**config.mk**
```make
export PLATFORM = asap7
export DESIGN_NAME = seq_addsub
export DESIGN_NICKNAME = d
export VERILOG_FILES = /design/src/rtl/addsub_pkg.sv /design/src/rtl/addsub_chunk.sv /design/src/rtl/seq_addsub.sv
export SDC_FILE = /design/constraint.sdc
export NUM_CORES = 1
export LEC_CHECK = 0
export BUFFER_PORTS_ARGS = -buffer_cell BUFx2_ASAP7_75t_R
export CAP_MARGIN = 20
export CORE_UTILIZATION = 50
export CORNER = TC
export DETAILED_ROUTE_END_ITERATION = 8
export GPL_ROUTABILITY_DRIVEN = 0
export GPL_TIMING_DRIVEN = 0
export PLACE_DENSITY_LB_ADDON = 0.25
export SETUP_SLACK_MARGIN = 15.0
export SYNTH_ARGS = -nofsm -noshare
export SYNTH_HDL_FRONTEND = slang
export SYNTH_SLANG_ARGS = --single-unit
```
**constraint.sdc**
```tcl
# times in ps, capacitances in fF
create_clock -name clk -period 600 [get_ports clk]
set_input_delay 30 -clock clk [delete_from_list [all_inputs] [get_ports clk]]
set_output_delay 30 -clock clk [all_outputs]
set_load 1 [all_outputs]
```
**src/rtl/addsub_pkg.sv**
```systemverilog
// Shared definitions for the sequential adder/subtractor: FSM state
// encoding and elaboration-time sizing helpers.
package addsub_pkg;

   typedef enum logic [1:0] {
      IDLE = 2'd0,
      RUN  = 2'd1,
      DONE = 2'd2
   } state_t;

   // Number of compute cycles needed to cover the full operand width.
   function automatic int chunk_count(input int width, input int chunk);
      return width / chunk;
   endfunction

   // Width of the chunk index; at least one bit even when one chunk suffices.
   function automatic int idx_width(input int nchunk);
      return (nchunk > 1) ? $clog2(nchunk) : 1;
   endfunction

endpackage

```
**src/rtl/addsub_chunk.sv**
```systemverilog
// Combinational CHUNK-bit ripple-carry adder slice. Exposes the carry into
// the top bit so the caller can derive signed overflow on the final chunk.
module addsub_chunk #(
   parameter int CHUNK = 4
) (
   input  logic [CHUNK-1:0] a,
   input  logic [CHUNK-1:0] b,
   input  logic             cin,
   output logic [CHUNK-1:0] s,
   output logic             cout,
   output logic             c_in_msb
);

   logic [CHUNK:0] c;

   assign c[0] = cin;

   // One full adder per bit, carry rippling upwards.
   for (genvar gi = 0; gi < CHUNK; gi++) begin : g_fa
      assign s[gi]   = a[gi] ^ b[gi] ^ c[gi];
      assign c[gi+1] = (a[gi] & b[gi]) | (a[gi] & c[gi]) | (b[gi] & c[gi]);
   end

   assign cout     = c[CHUNK];
   assign c_in_msb = c[CHUNK-1];

endmodule

```
**src/rtl/seq_addsub.sv**
```systemverilog
// Multi-cycle WIDTH-bit adder/subtractor that resolves CHUNK bits per clock,
// LSB chunk first, carrying between cycles in a register. Results and flags
// are published only on entry to the one-cycle DONE state.
module seq_addsub
   import addsub_pkg::*;
#(
   parameter int WIDTH = 16,
   parameter int CHUNK = 4
) (
   input  logic             clk,
   input  logic             rst_n,
   input  logic             start,
   input  logic [WIDTH-1:0] A,
   input  logic [WIDTH-1:0] B,
   input  logic             C,
   output logic             busy,
   output logic             done,
   output logic [WIDTH-1:0] S,
   output logic             cout,
   output logic             ovf,
   output logic             zero
);

   localparam int NCHUNK = chunk_count(WIDTH, CHUNK);
   localparam int IDXW   = idx_width(NCHUNK);
   localparam logic [IDXW-1:0] LAST_IDX = IDXW'(NCHUNK - 1);

   // Refuse to elaborate with a width that cannot be split evenly.
   if (WIDTH < 2 || CHUNK < 1 || (WIDTH % CHUNK) != 0) begin : g_bad_params
      $error("seq_addsub: WIDTH must be >= 2 and a multiple of CHUNK");
   end

   state_t           state;
   logic [WIDTH-1:0] op_a;
   logic [WIDTH-1:0] op_b;
   logic [WIDTH-1:0] sum_acc;
   logic             carry;
   logic [IDXW-1:0]  idx;

   logic [CHUNK-1:0] chunk_a;
   logic [CHUNK-1:0] chunk_b;
   logic [CHUNK-1:0] chunk_s;
   logic             chunk_cout;
   logic             chunk_c_msb;
   logic [WIDTH-1:0] sum_full;

   // Select the current chunk of each operand and merge its sum into the
   // partial result so the final edge can publish the complete word.
   always_comb begin
      chunk_a  = op_a[idx*CHUNK +: CHUNK];
      chunk_b  = op_b[idx*CHUNK +: CHUNK];
      sum_full = sum_acc;
      sum_full[idx*CHUNK +: CHUNK] = chunk_s;
   end

   addsub_chunk #(
      .CHUNK(CHUNK)
   ) u_chunk (
      .a        (chunk_a),
      .b        (chunk_b),
      .cin      (carry),
      .s        (chunk_s),
      .cout     (chunk_cout),
      .c_in_msb (chunk_c_msb)
   );

   // Control FSM plus operand capture, chunk stepping and result publication.
   always_ff @(posedge clk or negedge rst_n) begin
      if (!rst_n) begin
         state   <= IDLE;
         op_a    <= '0;
         op_b    <= '0;
         sum_acc <= '0;
         carry   <= 1'b0;
         idx     <= '0;
         busy    <= 1'b0;
         done    <= 1'b0;
         S       <= '0;
         cout    <= 1'b0;
         ovf     <= 1'b0;
         zero    <= 1'b0;
      end else begin
         done <= 1'b0;
         case (state)
            IDLE, DONE: begin
               if (start) begin
                  // Subtraction is A + ~B + 1: invert B and seed the carry.
                  op_a  <= A;
                  op_b  <= B ^ {WIDTH{C}};
                  carry <= C;
                  idx   <= '0;
                  busy  <= 1'b1;
                  state <= RUN;
               end else begin
                  busy  <= 1'b0;
                  state <= IDLE;
               end
            end
            RUN: begin
               sum_acc <= sum_full;
               carry   <= chunk_cout;
               idx     <= idx + 1'b1;
               if (idx == LAST_IDX) begin
                  // Overflow is the carry into the MSB differing from the carry out.
                  S     <= sum_full;
                  cout  <= chunk_cout;
                  ovf   <= chunk_c_msb ^ chunk_cout;
                  zero  <= (sum_full == '0);
                  busy  <= 1'b0;
                  done  <= 1'b1;
                  state <= DONE;
               end
            end
            default: begin
               busy  <= 1'b0;
               state <= IDLE;
            end
         endcase
      end
   end

endmodule

```
# Yosys cells after proc, flatten, opt, wreduce, memory -nomap -nowiden
# Cells that the tools add are included.
word_totals:
  mem_count: 0
  reg_bits: 74
  input_bits: 36
  latchBits: 0
  ram_bits: 0
  rom_bits: 0
  elab_cells: 73
classes:
  multipliers: 0
  addsub: 2
  n_bitwise: 30
  shift: 4
  eq_ne: 5
  n_lt_le_gt_ge: 0
  n_div: 0
  muxes: 13
  reduce_logical: 7
op_table:
  columns: ["operator", "count"]
  rows:
  - ["$neg A4 Y34", 1]
  - ["$shift A4 B34 Y16 const A", 1]
  - ["$shiftx A4 B34 Y16", 1]
  - ["$shiftx A16 B5 Y4", 2]
  - ["$bwmux W16", 1]
  - ["$logic_not A16 Y1", 1]
  - ["$xor A16 B16 Y16", 1]
  - ["$and A1 B1 Y1", 12]
  - ["$xor A1 B1 Y1", 9]
  - ["$or A1 B1 Y1", 8]
  - ["$pmux W2 S2", 2]
  - ["$mux W1", 6]
  - ["$reduce_and A2 Y1", 3]
  - ["$eq A2 B2 Y1 const B", 2]
  - ["$mux W2", 2]
  - ["$ne A2 B2 Y1 const B", 2]
  - ["$pmux W1 S2", 2]
  - ["$add A2 B1 Y2 const B", 1]
  - ["$eq A2 B1 Y1 const B", 1]
  - ["$logic_not A2 Y1", 1]
  - ["$reduce_bool A2 Y1", 1]
  - ["$reduce_or A2 Y1", 1]

# Longest topological paths before layout
# Gate-level depths: netlist of run 1.
depth:
  ltp_word: 14
  ltp_mapped: 17

# By module
# From an unflattened synthesis of run 1, not the netlist that was laid out.
unflattened:
  hier_cells: 386
  hier_area_um2: 55.739
modules_own_cells:
  columns: ["module", "area_each_um2", "n_inst", "seq_area_each_um2", "cells_per_inst"]
  rows:
  - ["seq_addsub", 54.340, 1, 27.294, 374]
  - ["addsub_chunk", 1.400, 1, 0.000, 12]

# Least setup slack after synthesis of run 1
# No wires, ideal clock.
synth_timing:
  path_kind: "flip-flop to flip-flop"
  startpoint: "register idx[1]"
  endpoint: "register zero"
  path_buffers: 3
  path_stages_with_launch: 17
  t_arrival_ps: 585.0
  setup_slack_ps: -4.0
  setup_ps: 19.0
  cell_sequence: "DFFASRHQNx1 -> BUFx3 -> BUFx3 -> BUFx2 -> OA211x2 -> AO21x1 -> FAx1 -> INVx1 -> FAx1 -> INVx1 -> FAx1 -> INVx1 -> FAx1 -> AND4x1 -> AO211x2 -> AND4x1 -> AO31x2"
synth_via:
  elab_chain_len: 14
  elab_cells_between_ends: 32
synth_rtl:
  columns: ["item", "line_no", "source"]
  rows:
  - ["from (decl)", "seq_addsub.sv:38", "logic [IDXW-1:0] idx;"]
  - ["from (signal assigned)", "seq_addsub.sv:102", "idx <= idx + 1'b1;"]
  - ["$shiftx A16 B5 Y4, on equally long branches", "seq_addsub.sv:50, seq_addsub.sv:51", null]
  - ["$and A1 B1 Y1", "addsub_chunk.sv:21", "assign c[gi+1] = (a[gi] & b[gi]) | (a[gi] & c[gi]) | (b[gi] & c[gi]);"]
  - ["$or A1 B1 Y1 (2 in a row)", "addsub_chunk.sv:21", null]
  - ["$and A1 B1 Y1", "addsub_chunk.sv:21", null]
  - ["$or A1 B1 Y1 (2 in a row)", "addsub_chunk.sv:21", null]
  - ["$and A1 B1 Y1", "addsub_chunk.sv:21", null]
  - ["$or A1 B1 Y1 (2 in a row)", "addsub_chunk.sv:21", null]
  - ["$xor A1 B1 Y1", "addsub_chunk.sv:20", "assign s[gi] = a[gi] ^ b[gi] ^ c[gi];"]
  - ["$shiftx A4 B34 Y16", "seq_addsub.sv:53", "sum_full[idx*CHUNK +: CHUNK] = chunk_s;"]
  - ["$bwmux W16", "seq_addsub.sv:53", null]
  - ["$logic_not A16 Y1", "seq_addsub.sv:108", "zero <= (sum_full == '0);"]
  - ["to (signal assigned)", "seq_addsub.sv:108", null]
  - ["to (decl)", "seq_addsub.sv:21", "output logic zero"]
# Several ways; a longest one is shown, not always the timed one.
# A chain may end at the register's enable or synchronous reset.

# Worst setup path in the final report of run 1
# Same ends and word-level chain as after synthesis.

==> key figures, run 1 <==
Run
  – Max-Cap Viols: 0

Clocking
  – CTS Buffer Depth: 2
  – Clk slew on worst S/H paths: 33 ps
  – CTS buffer count: 9
  – H-tree depth: 3
  – Worst skew pair latency: 64 ps
  – CTS tree: built
  – Root Buffer: BUFx2
  – Clk sinks: 70

STA
  – Hold WS: 3.999 ps
  – Worst setup margin: 30.87 ps
  – Final Setup Violations: 0
  – Skew final: 5.578 ps
  – Max Slew Vio Count: 0
  – Fin crit period: 569.1 ps
  – Worst Tran Pin Value: 184.4 ps
  – RSZ-0062 raised after global routing: false
  – Max Freq: 1757 MHz
  – Slew Limit Headroom: 42.37%
  – Final Hold Viols: 0
  – Period utilisation layout: 94.86%

Yosys
  – Syn avg cell area: 0.1455 um2
  – Top_reg_cell synth: DFFASRHQNx1
  – Asr flop ratio synth: 100.0%
  – Area share of the largest cell type after synthesis: 48.38%
  – Synth cell types: 31
  – Area contributors post-synth: DFFASRHQNx1 48%, NAND2x1 7.0%, AO21x1 6.4%
  – Sequential-to-total area share from yosys stat: 48.38%
  – Dominant cell type by area after synthesis: DFFASRHQNx1
  – Syn Inst Count: 377
  – Flops & latches, synth: 70
  – Ys Warns: 1
  – Post-synthesis cell area: 54.85 um2

GRT
  – Gr usage total: 8.655%
  – Vias in the first global route: 3726
  – Total gr overflow: 0
  – Largest net degree at the start of global routing: 71
  – First-pass GRT wire length: 1704 um

Critical path
  – Worst r2r path cells: 17
  – Crit start category: register
  – Cell mode on critical path: FAx1
  – Worst setup EP type: register
  – Cell chain of the critical path: BUFx3, BUFx6f, BUFx6f, OA211x2, AO21x1, FAx1, INVx1, FAx1, INVx1, FAx1, INVx1, FAx1, BUFx3, AND4x1, AO211x2, AND4x1, AO31x2
  – Crit path arrival time: 617 ps
  – R2R Setup Slk: 31 ps
  – CP top delay family: buffers and inverters
  – Required @ worst endpoint: 648 ps
  – CP Depth: 17
  – CP Buf/Inv Count: 7
  – Crit Reg-Reg Endpoint: zero
  – Crit Path Max Fanout: 10
  – FF-to-FF Start: idx[1]
  – Critical Path Slowest Stage Cell: DFFASRHQNx1
  – Critical Setup Path Class: reg2reg
  – Slowest stage delay, CP: 71 ps

Placed design
  – # port buffers: 54
  – DPL Wire Length: 754.6 um
  – Pre-CTS WS: -36.56 ps

Detailed routing
  – DRT Wirelength: 1038 um
  – Detailed Routing Iterations Pass 1: 4
  – DR iter-0 viols: 112
  – DRC Markers: 0
  – Via count: 3889
  – ANT nets after route: 0
  – WL/cell: 1.635 um
  – DR vias/cell: 6.124

Floorplan
  – Row count: 38
  – Core ar.: 106.9 um2
  – Die Span Y: 12.47 um
  – Initial Util: 51.30%
  – Number of top-level pins: 57
  – Die area: 155.6 um2
  – Die width: 12.47 um

Pwr
  – PwrDens: 13120 mW/mm2
  – Leakage power total: 46.49 nW
  – VDD IR max: 0.005389 V

Status
  – Status: finished, final reports clean

Cells and area
  – NumNets Final: 595
  – Layout cell share with drive strength beyond 1: 39.53%
  – Synth-to-Final Area Change: 26.61%
  – Diode count: 0

Min path
  – HP Class: in2async
## registers in the layout, summed over array words and instances (netlist names)
name and cells:
op_a 16, cout 1, done 1, sum_acc 13, S 16, zero 1
idx 2, state 1, op_b 16, carry 1, ovf 1, busy 1
## cell type report
class | instances | area (um2)
Inverter | 48 | 2.172
Tap cell | 76 | 2.216
Timing Repair Buffer | 98 | 7.727
Sequential cell | 70 | 26.54
Tie cell | 70 | 3.062
Multi-Input combinational cell | 237 | 24.52
Buffer | 21 | 1.706
Clock buffer | 15 | 1.502
Fill cell | 572 | 37.49
## worst max-delay path by stage
stage / startpoint / endpoint / slack [ps]
global placement: idx[1] / zero / -33
CTS: idx[1] / zero / 15
floorplan: idx[1] / zero / 15
detailed placement: idx[1] / zero / -37
finish: idx[1] / zero / 31
global route: idx[1] / zero / 16
## cell usage after synthesis (all sizes together), types with 2 or more instances
| cell | instances |
|---|---|
| FA | 4 |
| AO32 | 2 |
| INV | 48 |
| BUF | 21 |
| OA21 | 33 |
| DFFASRHQN | 70 |
| OR2 | 3 |
| OAI21 | 2 |
| AO21 | 40 |
| AOI21 | 15 |
| NOR2 | 19 |
| XOR2 | 8 |
| NAND2 | 45 |
| OR3 | 2 |
| OA211 | 9 |
| XNOR2 | 9 |
| AND3 | 14 |
| AND4 | 10 |
| AND2 | 17 |
## power by group
group	switching (mW)	internal [mW]
combinational	0.272	0.266
clock	0.0444	0.0404
sequential	0.0498	0.239
## routing by layer
layer  wire [um]  vias up  part of all wire, %  global-route usage [%]
M1             -     1504                    -                       -
M2           360     2083                   35                   18.38
M3           545      258                   53                   18.38
M4            92       44                  8.9                   2.173
M5            39        0                  3.8                   3.492
M6             0        0                    0                       0
M7             0        -                    0                       0
## stage by stage
stage                     TNS (ps)  instances  total power, mW  area [um2]  util [%]
after floorplan                  0        446           0.6932       58.00         -
after global placement      -33.34        576           0.7750       64.15     59.99
after detailed placement    -36.56        576           0.7808       64.15     59.99
after CTS                        0        620           0.9047       67.83     63.43
after global routing             0        635           0.9480       69.44     64.94
final                            0        635           0.9115       69.44     64.94
## worst register-to-register path, stage delays in order, from the launching register on
cell and delay, ps:
DFFASRHQNx1 71, BUFx3 34, BUFx6f 28, BUFx6f 25, OA211x2 34, AO21x1 29, FAx1 26, INVx1 19
FAx1 26, INVx1 17, FAx1 34, INVx1 24, FAx1 41, BUFx3 29, AND4x1 33, AO211x2 25
AND4x1 35, AO31x2 24
## cell usage in the layout (no fill, tap or decap), types with 2 or more instances in the layout
cell,synthesis,final
NOR2x1,18,18
OA211x2,9,9
OR3x1,2,2
BUFx6f,0,2
BUFx3,3,8
NAND2x1,44,44
AND2x2,16,16
BUFx8,0,4
DFFASRHQNx1,70,70
OAI21x1,2,2
AO32x1,2,2
BUFx16f,0,2
AND4x1,10,10
AOI21x1,15,15
TIEHIx1,1,70
BUFx2,18,118
FAx1,4,4
OR2x2,3,3
XOR2x2,8,8
OA21x2,33,33
INVx1,46,46
XNOR2x2,9,9
AO21x1,40,40
AND3x1,14,14
## timing repair
action                                  4_1_cts  5_1_grt
pin swaps                                     2        2
hold endpoints to repair                     16       21
hold buffers                                 25       11
endpoints found under the setup margin        2        1
resized for setup                             0        0
setup buffers                                 4        2
## cells by family (layout without fill, tap and decap cells)
| family | after synthesis | in the layout | synth area share [%] |
|---|---|---|---|
| and+or+nand+nor | 110 | 110 | 18.13 |
| AOI/OAI and AO/OA | 106 | 106 | 20.12 |
| DFF | 70 | 70 | 48.38 |
| buffers and inverters | 69 | 182 | 6.831 |
| xor gates and xnor gates | 17 | 17 | 4.971 |
| adders and majority gates | 4 | 4 | 1.489 |
| other | 1 | 70 | 0.07974 |
(Power assumes the default switching activity.)
==> inputs of run 2 (changes only) <==
--- a/config.mk
+++ b/config.mk
@@ -7,11 +7,11 @@
 export LEC_CHECK = 0
 export BUFFER_PORTS_ARGS = -buffer_cell BUFx2_ASAP7_75t_R
 export CAP_MARGIN = 20
+export CORE_ASPECT_RATIO = 0.75
 export CORE_UTILIZATION = 50
 export CORNER = TC
 export DETAILED_ROUTE_END_ITERATION = 8
 export GPL_ROUTABILITY_DRIVEN = 0
-export GPL_TIMING_DRIVEN = 0
 export PLACE_DENSITY_LB_ADDON = 0.25
 export SETUP_SLACK_MARGIN = 15.0
 export SYNTH_ARGS = -nofsm -noshare
==> key figures, run 2 (synthesis gave the netlist of run 1 again) <==
Status
  – Status: finished, final reports clean

Critical path
  – CP top delay family: buffers and inverters
  – Crit path arrival time: 590 ps (-27 ps)
  – Cell mode on critical path: FAx1
  – CP Buf/Inv Count: 4 (-3)
  – Critical Path Slowest Stage Cell: DFFASRHQNx1
  – Crit start category: register
  – Crit Path Max Fanout: 17 (+7)
  – Slowest stage delay, CP: 113 ps (+41 ps)
  – Cell chain of the critical path: BUFx3, NAND2x1, OA211x2, AO21x1, FAx1, INVx1, FAx1, INVx1, FAx1, BUFx3, AND4x1, AO211x2, AND4x1, AO31x2
  – Critical Setup Path Class: reg2reg
  – Worst setup EP type: register
  – Required @ worst endpoint: 644 ps (-4 ps)

GRT
  – Largest net degree at the start of global routing: 71 (unchanged)
  – Total gr overflow: 0 (unchanged)
  – Vias in the first global route: 3445 (-7.5%)
  – M3 GRT Util: 13.35% (-5.0 points)
  – First-pass GRT wire length: 1631 um (-4.3%)
  – M4 global-route usage: 3.269% (+1.1 points)
  – Most crowded layer after global routing: M2
  – M2 Resource Use GR: 21.73% (+3.4 points)
  – Gr usage total: 8.182% (-0.47 points)

Cells and area
  – Storage cell area: 26.54 um2 (unchanged)
  – Synth-to-Final Area Change: 20.47%
  – Diode count: 0 (unchanged)
  – Post-layout util: 61.58% (-3.4 points)
  – Post-route insts no fill: 589 (-7.2%)
  – Commonest cells after routing, fill and taps aside: 77 x BUFx2, 70 x DFFASRHQNx1, 70 x TIEHIx1
  – Commonest non-fill, non-tap cell in the layout: BUFx2
  – Multi-input logic area: 24.52 um2 (unchanged)
  – Top flop regs: S (16), op_a (16), op_b (16)
  – Layout cell share with drive strength beyond 1: 35.37% (-4.2 points)
  – Finished Cell Area: 66.08 um2 (-4.8%)
  – Fillers: 579 (+1.2%)
  – NumNets Final: 558 (-6.2%)

STA
  – Final Hold Viols: 0 (unchanged)
  – Worst Tran Pin Value: 228.1 ps (+43.71 ps)
  – Max Slew Vio Count: 0 (unchanged)
  – Final Setup Violations: 0 (unchanged)
  – Period utilisation layout: 90.98% (-3.9 points)
  – Skew final: 3.722 ps (-1.856 ps)
  – Worst setup margin: 54.12 ps (+23.25 ps)
  – Slew Limit Headroom: 28.72% (-14 points)
  – Hold WS: 3.324 ps (-0.6749 ps)
  – Post-Route Setup TNS: 0 ps (unchanged)
  – Fin crit period: 545.9 ps (-23.25 ps)
  – Max Freq: 1832 MHz (+4.3%)
  – RSZ-0062 raised after global routing: false

Placed design
  – Placed cells: 554 (-3.8%)
  – Pre-CTS WS: 59.95 ps (+96.51 ps)
  – # port buffers: 56 (+3.7%)
  – Dpl cell area: 62.91 um2 (-1.9%)
  – DPL Wire Length: 714.5 um (-5.3%)

Run
  – Max-Cap Viols: 0 (unchanged)

Min path
  – HP Class: in2reg

Detailed routing
  – DR iter-0 viols: 114 (+1.8%)
  – DRC Markers: 0 (unchanged)
  – DRT Wirelength: 985 um (-5.1%)
  – ANT nets after route: 0 (unchanged)
  – WL/cell: 1.672 um (+2.3%)
  – Detailed Routing Iterations Pass 1: 4 (unchanged)
  – Via count: 3803 (-2.2%)
  – DR vias/cell: 6.457 (+5.4%)

Clocking
  – H-tree depth: 3 (unchanged)
  – CTS buffer count: 9 (unchanged)
  – Root Buffer: BUFx4
  – CTS Buffer Depth: 2 (unchanged)
  – Clk slew on worst S/H paths: 22 ps (-10 ps)
  – Post-CTS Setup Bufs: 0 (-4)
  – Clk sinks: 70 (unchanged)
  – CTS tree: built
  – Worst skew pair latency: 62 ps (-2 ps)

Pwr
  – PwrDens: 13390 mW/mm2 (+2.0%)
  – Psw: 355.8 uW (-2.8%)
  – Sequential Power Share: 33.5% (+1.9 points)
  – Power Total: 884.7 uW (-2.9%)
  – VDD IR max: 0.003912 V (-27%)
  – Logic pwr share: 55.5% (-3.6 points)
  – Leakage power total: 42.85 nW (-7.8%)
  – Switch share: 40.22% (about the same)
  – Clock share of power: 11.0% (+1.7 points)
  – Cell Int Power: 528.9 uW (-3.0%)

Floorplan
  – Die area: 156.0 um2 (+0.30%)
  – Initial Util: 51.12% (-0.17 points)
  – Die width: 14.09 um (+13%)
  – Number of top-level pins: 57 (unchanged)
  – Row count: 33 (-13%)
  – Die Span Y: 11.07 um (-11%)
  – Core ar.: 107.3 um2 (+0.34%)
run 2: routing by layer:
metal  wire, um  vias to the layer above
M1            -                     1431
M2          408                     2077
M3          431                      261
M4          113                       34
M5           32                        0
M6            0                        0
M7            0                        -
run 2: cell type report:
| type | count | area share (%) |
|---|---|---|
| Clock buffer | 14 | 2.449 |
| Clock inverter | 2 | 0.2427 |
| Tie cell | 70 | 4.634 |
| Sequential cell | 70 | 40.16 |
| Timing Repair Buffer | 82 | 9.201 |
| Tap cell | 66 | 2.913 |
| Multi-Input combinational cell | 237 | 37.11 |
| Inverter | 48 | 3.288 |
run 2: final timing paths:
check | from | to | slack (ps) | depth (start not counted)
max reg2reg | idx[1] | zero | 54 | 14
min in group asynchronous | rst_n | S[5] | 6 | 2
min | A[7] | op_a[7] | 3 | 3
max | idx[1] | zero | 54 | 14
min reg2reg | S[13] | S[13] | 58 | 1
max in group asynchronous | rst_n | S[4] | 529 | 2
run 2: power groups by stage:
stage / registers, mW / clock network, mW / logic, mW
final: 0.296 / 0.0971 / 0.491
after global routing: 0.301 / 0.103 / 0.517
after CTS: 0.297 / 0.0982 / 0.491
after detailed placement: 0.301 / 0 / 0.487
after global placement: 0.300 / 0 / 0.484
after floorplan: 0.287 / 0 / 0.407
run 2: repair_timing:
action                    in CTS  in global routing
hold endpoints to repair      16                  3
hold buffers                  16                  3
gates resized for setup        0                  0
run 2: worst min-delay path: stages:
cell and delay, ps:
BUFx2 15, BUFx2 17, AO21x1 19
==> inputs of run 3 (changes only) <==
--- a/config.mk
+++ b/config.mk
@@ -10,9 +10,10 @@
 export CORE_ASPECT_RATIO = 0.75
 export CORE_UTILIZATION = 50
 export CORNER = TC
+export CTS_CLUSTER_SIZE = 10
 export DETAILED_ROUTE_END_ITERATION = 8
 export GPL_ROUTABILITY_DRIVEN = 0
-export PLACE_DENSITY_LB_ADDON = 0.25
+export PLACE_DENSITY = 0.75
 export SETUP_SLACK_MARGIN = 15.0
 export SYNTH_ARGS = -nofsm -noshare
 export SYNTH_HDL_FRONTEND = slang
==> key figures, run 3 (synthesis gave the netlist of run 1 again) <==
Clocking
  – Clk sinks: 70 (unchanged)
  – Clk slew on worst S/H paths: 22 ps (about the same)
  – CTS tree: built
  – Post-CTS Setup Bufs: 0 (unchanged)
  – Worst skew pair latency: 63 ps (about the same)
  – H-tree depth: 3 (unchanged)
  – Hold Buf Count CTS: 16 (unchanged)
  – CTS Buffer Depth: 2 (unchanged)
  – CTS buffer count: 9 (unchanged)
  – Post_cts resized: 0 (unchanged)
  – Root Buffer: BUFx4

STA
  – Period utilisation layout: 87.33% (-3.6 points)
  – Final Hold Viols: 0 (unchanged)
  – Skew final: 3.760 ps (+0.03808 ps)
  – RSZ-0062 raised after global routing: false
  – Post-Route Setup TNS: 0 ps (unchanged)
  – Fin crit period: 524.0 ps (-21.88 ps)
  – Max Slew Vio Count: 0 (unchanged)
  – Worst Tran Pin Value: 225.6 ps (-2.482 ps)
  – Final Setup Violations: 0 (unchanged)
  – Slew Limit Headroom: 29.49% (+0.78 points)
  – Max Freq: 1908 MHz (+4.2%)

Detailed routing
  – Via count: 3800 (-0.079%)
  – WL M3: 439 um (+1.9%)
  – WL M4: 117 um (+3.5%)
  – ANT nets after route: 0 (unchanged)
  – M2 wire length: 398 um (-2.5%)
  – WL/cell: 1.681 um (+0.50%)
  – DR iter-0 viols: 144 (+26%)
  – DRT Wirelength: 995 um (+1.0%)
  – DR vias/cell: 6.419 (-0.59%)
  – DRC Markers: 0 (unchanged)
  – Detailed Routing Iterations Pass 1: 4 (unchanged)

Critical path
  – Crit path arrival time: 569 ps (-21 ps)
  – FF-to-FF Start: idx[1]
  – Worst setup EP type: register
  – Required @ worst endpoint: 645 ps (about the same)
  – Slowest stage delay, CP: 97 ps (-16 ps)
  – Crit Reg-Reg Endpoint: zero
  – Critical Path Slowest Stage Cell: DFFASRHQNx1
  – R2R Setup Slk: 76 ps (+22 ps)
  – CP startpoint: idx[1]
  – Worst r2r path cells: 14 (unchanged)
  – CP Depth: 14 (unchanged)
  – CP top delay family: buffers and inverters
  – Cell mode on critical path: FAx1
  – Cell chain of the critical path: BUFx3, NAND2x1, OA211x2, AO21x1, FAx1, INVx1, FAx1, INVx1, FAx1, BUFx3, AND4x1, AO211x2, AND4x1, AO31x2
  – CP Buf/Inv Count: 4 (unchanged)
  – Critical Setup Path Class: reg2reg
  – Crit Path Max Fanout: 19 (+2)
  – Crit start category: register
  – Crit path to: zero

Cells and area
  – Finished Cell Area: 66.54 um2 (+0.71%)
  – Commonest cells after routing, fill and taps aside: 78 x BUFx2, 70 x DFFASRHQNx1, 70 x TIEHIx1
  – Commonest non-fill, non-tap cell in the layout: BUFx2
  – Layout cell share with drive strength beyond 1: 35.74% (+0.37 points)
  – NumNets Final: 561 (+0.54%)
  – Diode count: 0 (unchanged)
  – Post-route insts no fill: 592 (+0.51%)
  – Synth-to-Final Area Change: 21.32%
  – Top flop regs: S (16), op_a (16), op_b (16)

Pwr
  – PwrDens: 13490 mW/mm2 (+0.76%)
  – Leakage power total: 43.51 nW (+1.5%)
  – VDD IR max: 0.004132 V (+5.6%)
  – Power Total: 897.7 uW (+1.5%)

Placed design
  – DPL Wire Length: 711.7 um (-0.39%)
  – Placed cells: 555 (+0.18%)
  – # port buffers: 56 (unchanged)
  – Dpl cell area: 63.00 um2 (+0.14%)

GRT
  – M4 global-route usage: 3.037% (-0.23 points)
  – Gr usage total: 8.213% (+0.031 points)
  – M2 Resource Use GR: 20.71% (-1.0 points)
  – M3 GRT Util: 14.04% (+0.69 points)
  – Most crowded layer after global routing: M2
  – Vias in the first global route: 3500 (+1.6%)
  – First-pass GRT wire length: 1634 um (+0.18%)
  – Largest net degree at the start of global routing: 71 (unchanged)
  – Total gr overflow: 0 (unchanged)

Floorplan
  – Core ar.: 107.3 um2 (unchanged)
  – Number of top-level pins: 57 (unchanged)
  – Row count: 33 (unchanged)
  – Initial Util: 51.12% (unchanged)
  – Die width: 14.09 um (unchanged)
  – Die area: 156.0 um2 (unchanged)
  – Die Span Y: 11.07 um (unchanged)

Min path
  – HP Class: in2reg
  – Min-delay src: A[10]

Status
  – Status: finished, final reports clean

Run
  – Max-Cap Viols: 0 (unchanged)
==> run 3: tightest hold or removal path: stages <==
cell    delay, ps
BUFx2          15
BUFx2          17
AO21x1         20
==> run 3: how the worst min path moves through the flow <==
stage,end,slack (ps),cells past startpoint
floorplan,S[0],9,0
global placement,op_a[8],55,2
detailed placement,op_a[4],55,2
CTS,op_a[5],0.8,3
global route,op_a[10],0.5,3
finish,op_a[10],3,3
==> run 3: layout make-up <==
type,count,area (um2)
Timing Repair Buffer,85,6.313
Tie cell,70,3.062
Multi-Input combinational cell,237,24.52
Tap cell,66,1.925
Clock buffer,15,1.925
Inverter,48,2.172
Clock inverter,1,0.08748
Fill cell,578,40.75
Sequential cell,70,26.54
==> run 3: stage by stage <==
| step | hold slack [ps] | utilization, % | setup slack [ps] |
|---|---|---|---|
| floorplan | 8.837 | - | 15.30 |
| global placement | 54.64 | 58.72 | 89.92 |
| detailed placement | 55.06 | 58.72 | 78.99 |
| CTS | 0.7604 | 61.68 | 75.10 |
| global route | 0.5209 | 62.02 | 53.24 |
| finish | 3.231 | 62.02 | 76.00 |
==> run 3: report_power, final <==
group / internal [mW] / switching [mW] / leakage, nW
clock network: 0.0597 / 0.0475 / 2.58
registers: 0.239 / 0.0551 / 12.7
logic: 0.241 / 0.255 / 28.2
total: 0.540 / 0.358 / 43.5
==> run 3: routing by layer <==
layer / vias up / share of wire (%)
M5: 0 / 4.0
M3: 237 / 44
M4: 40 / 12
M6: 0 / 0
M1: 1437 / -
M2: 2086 / 40
M7: - / 0
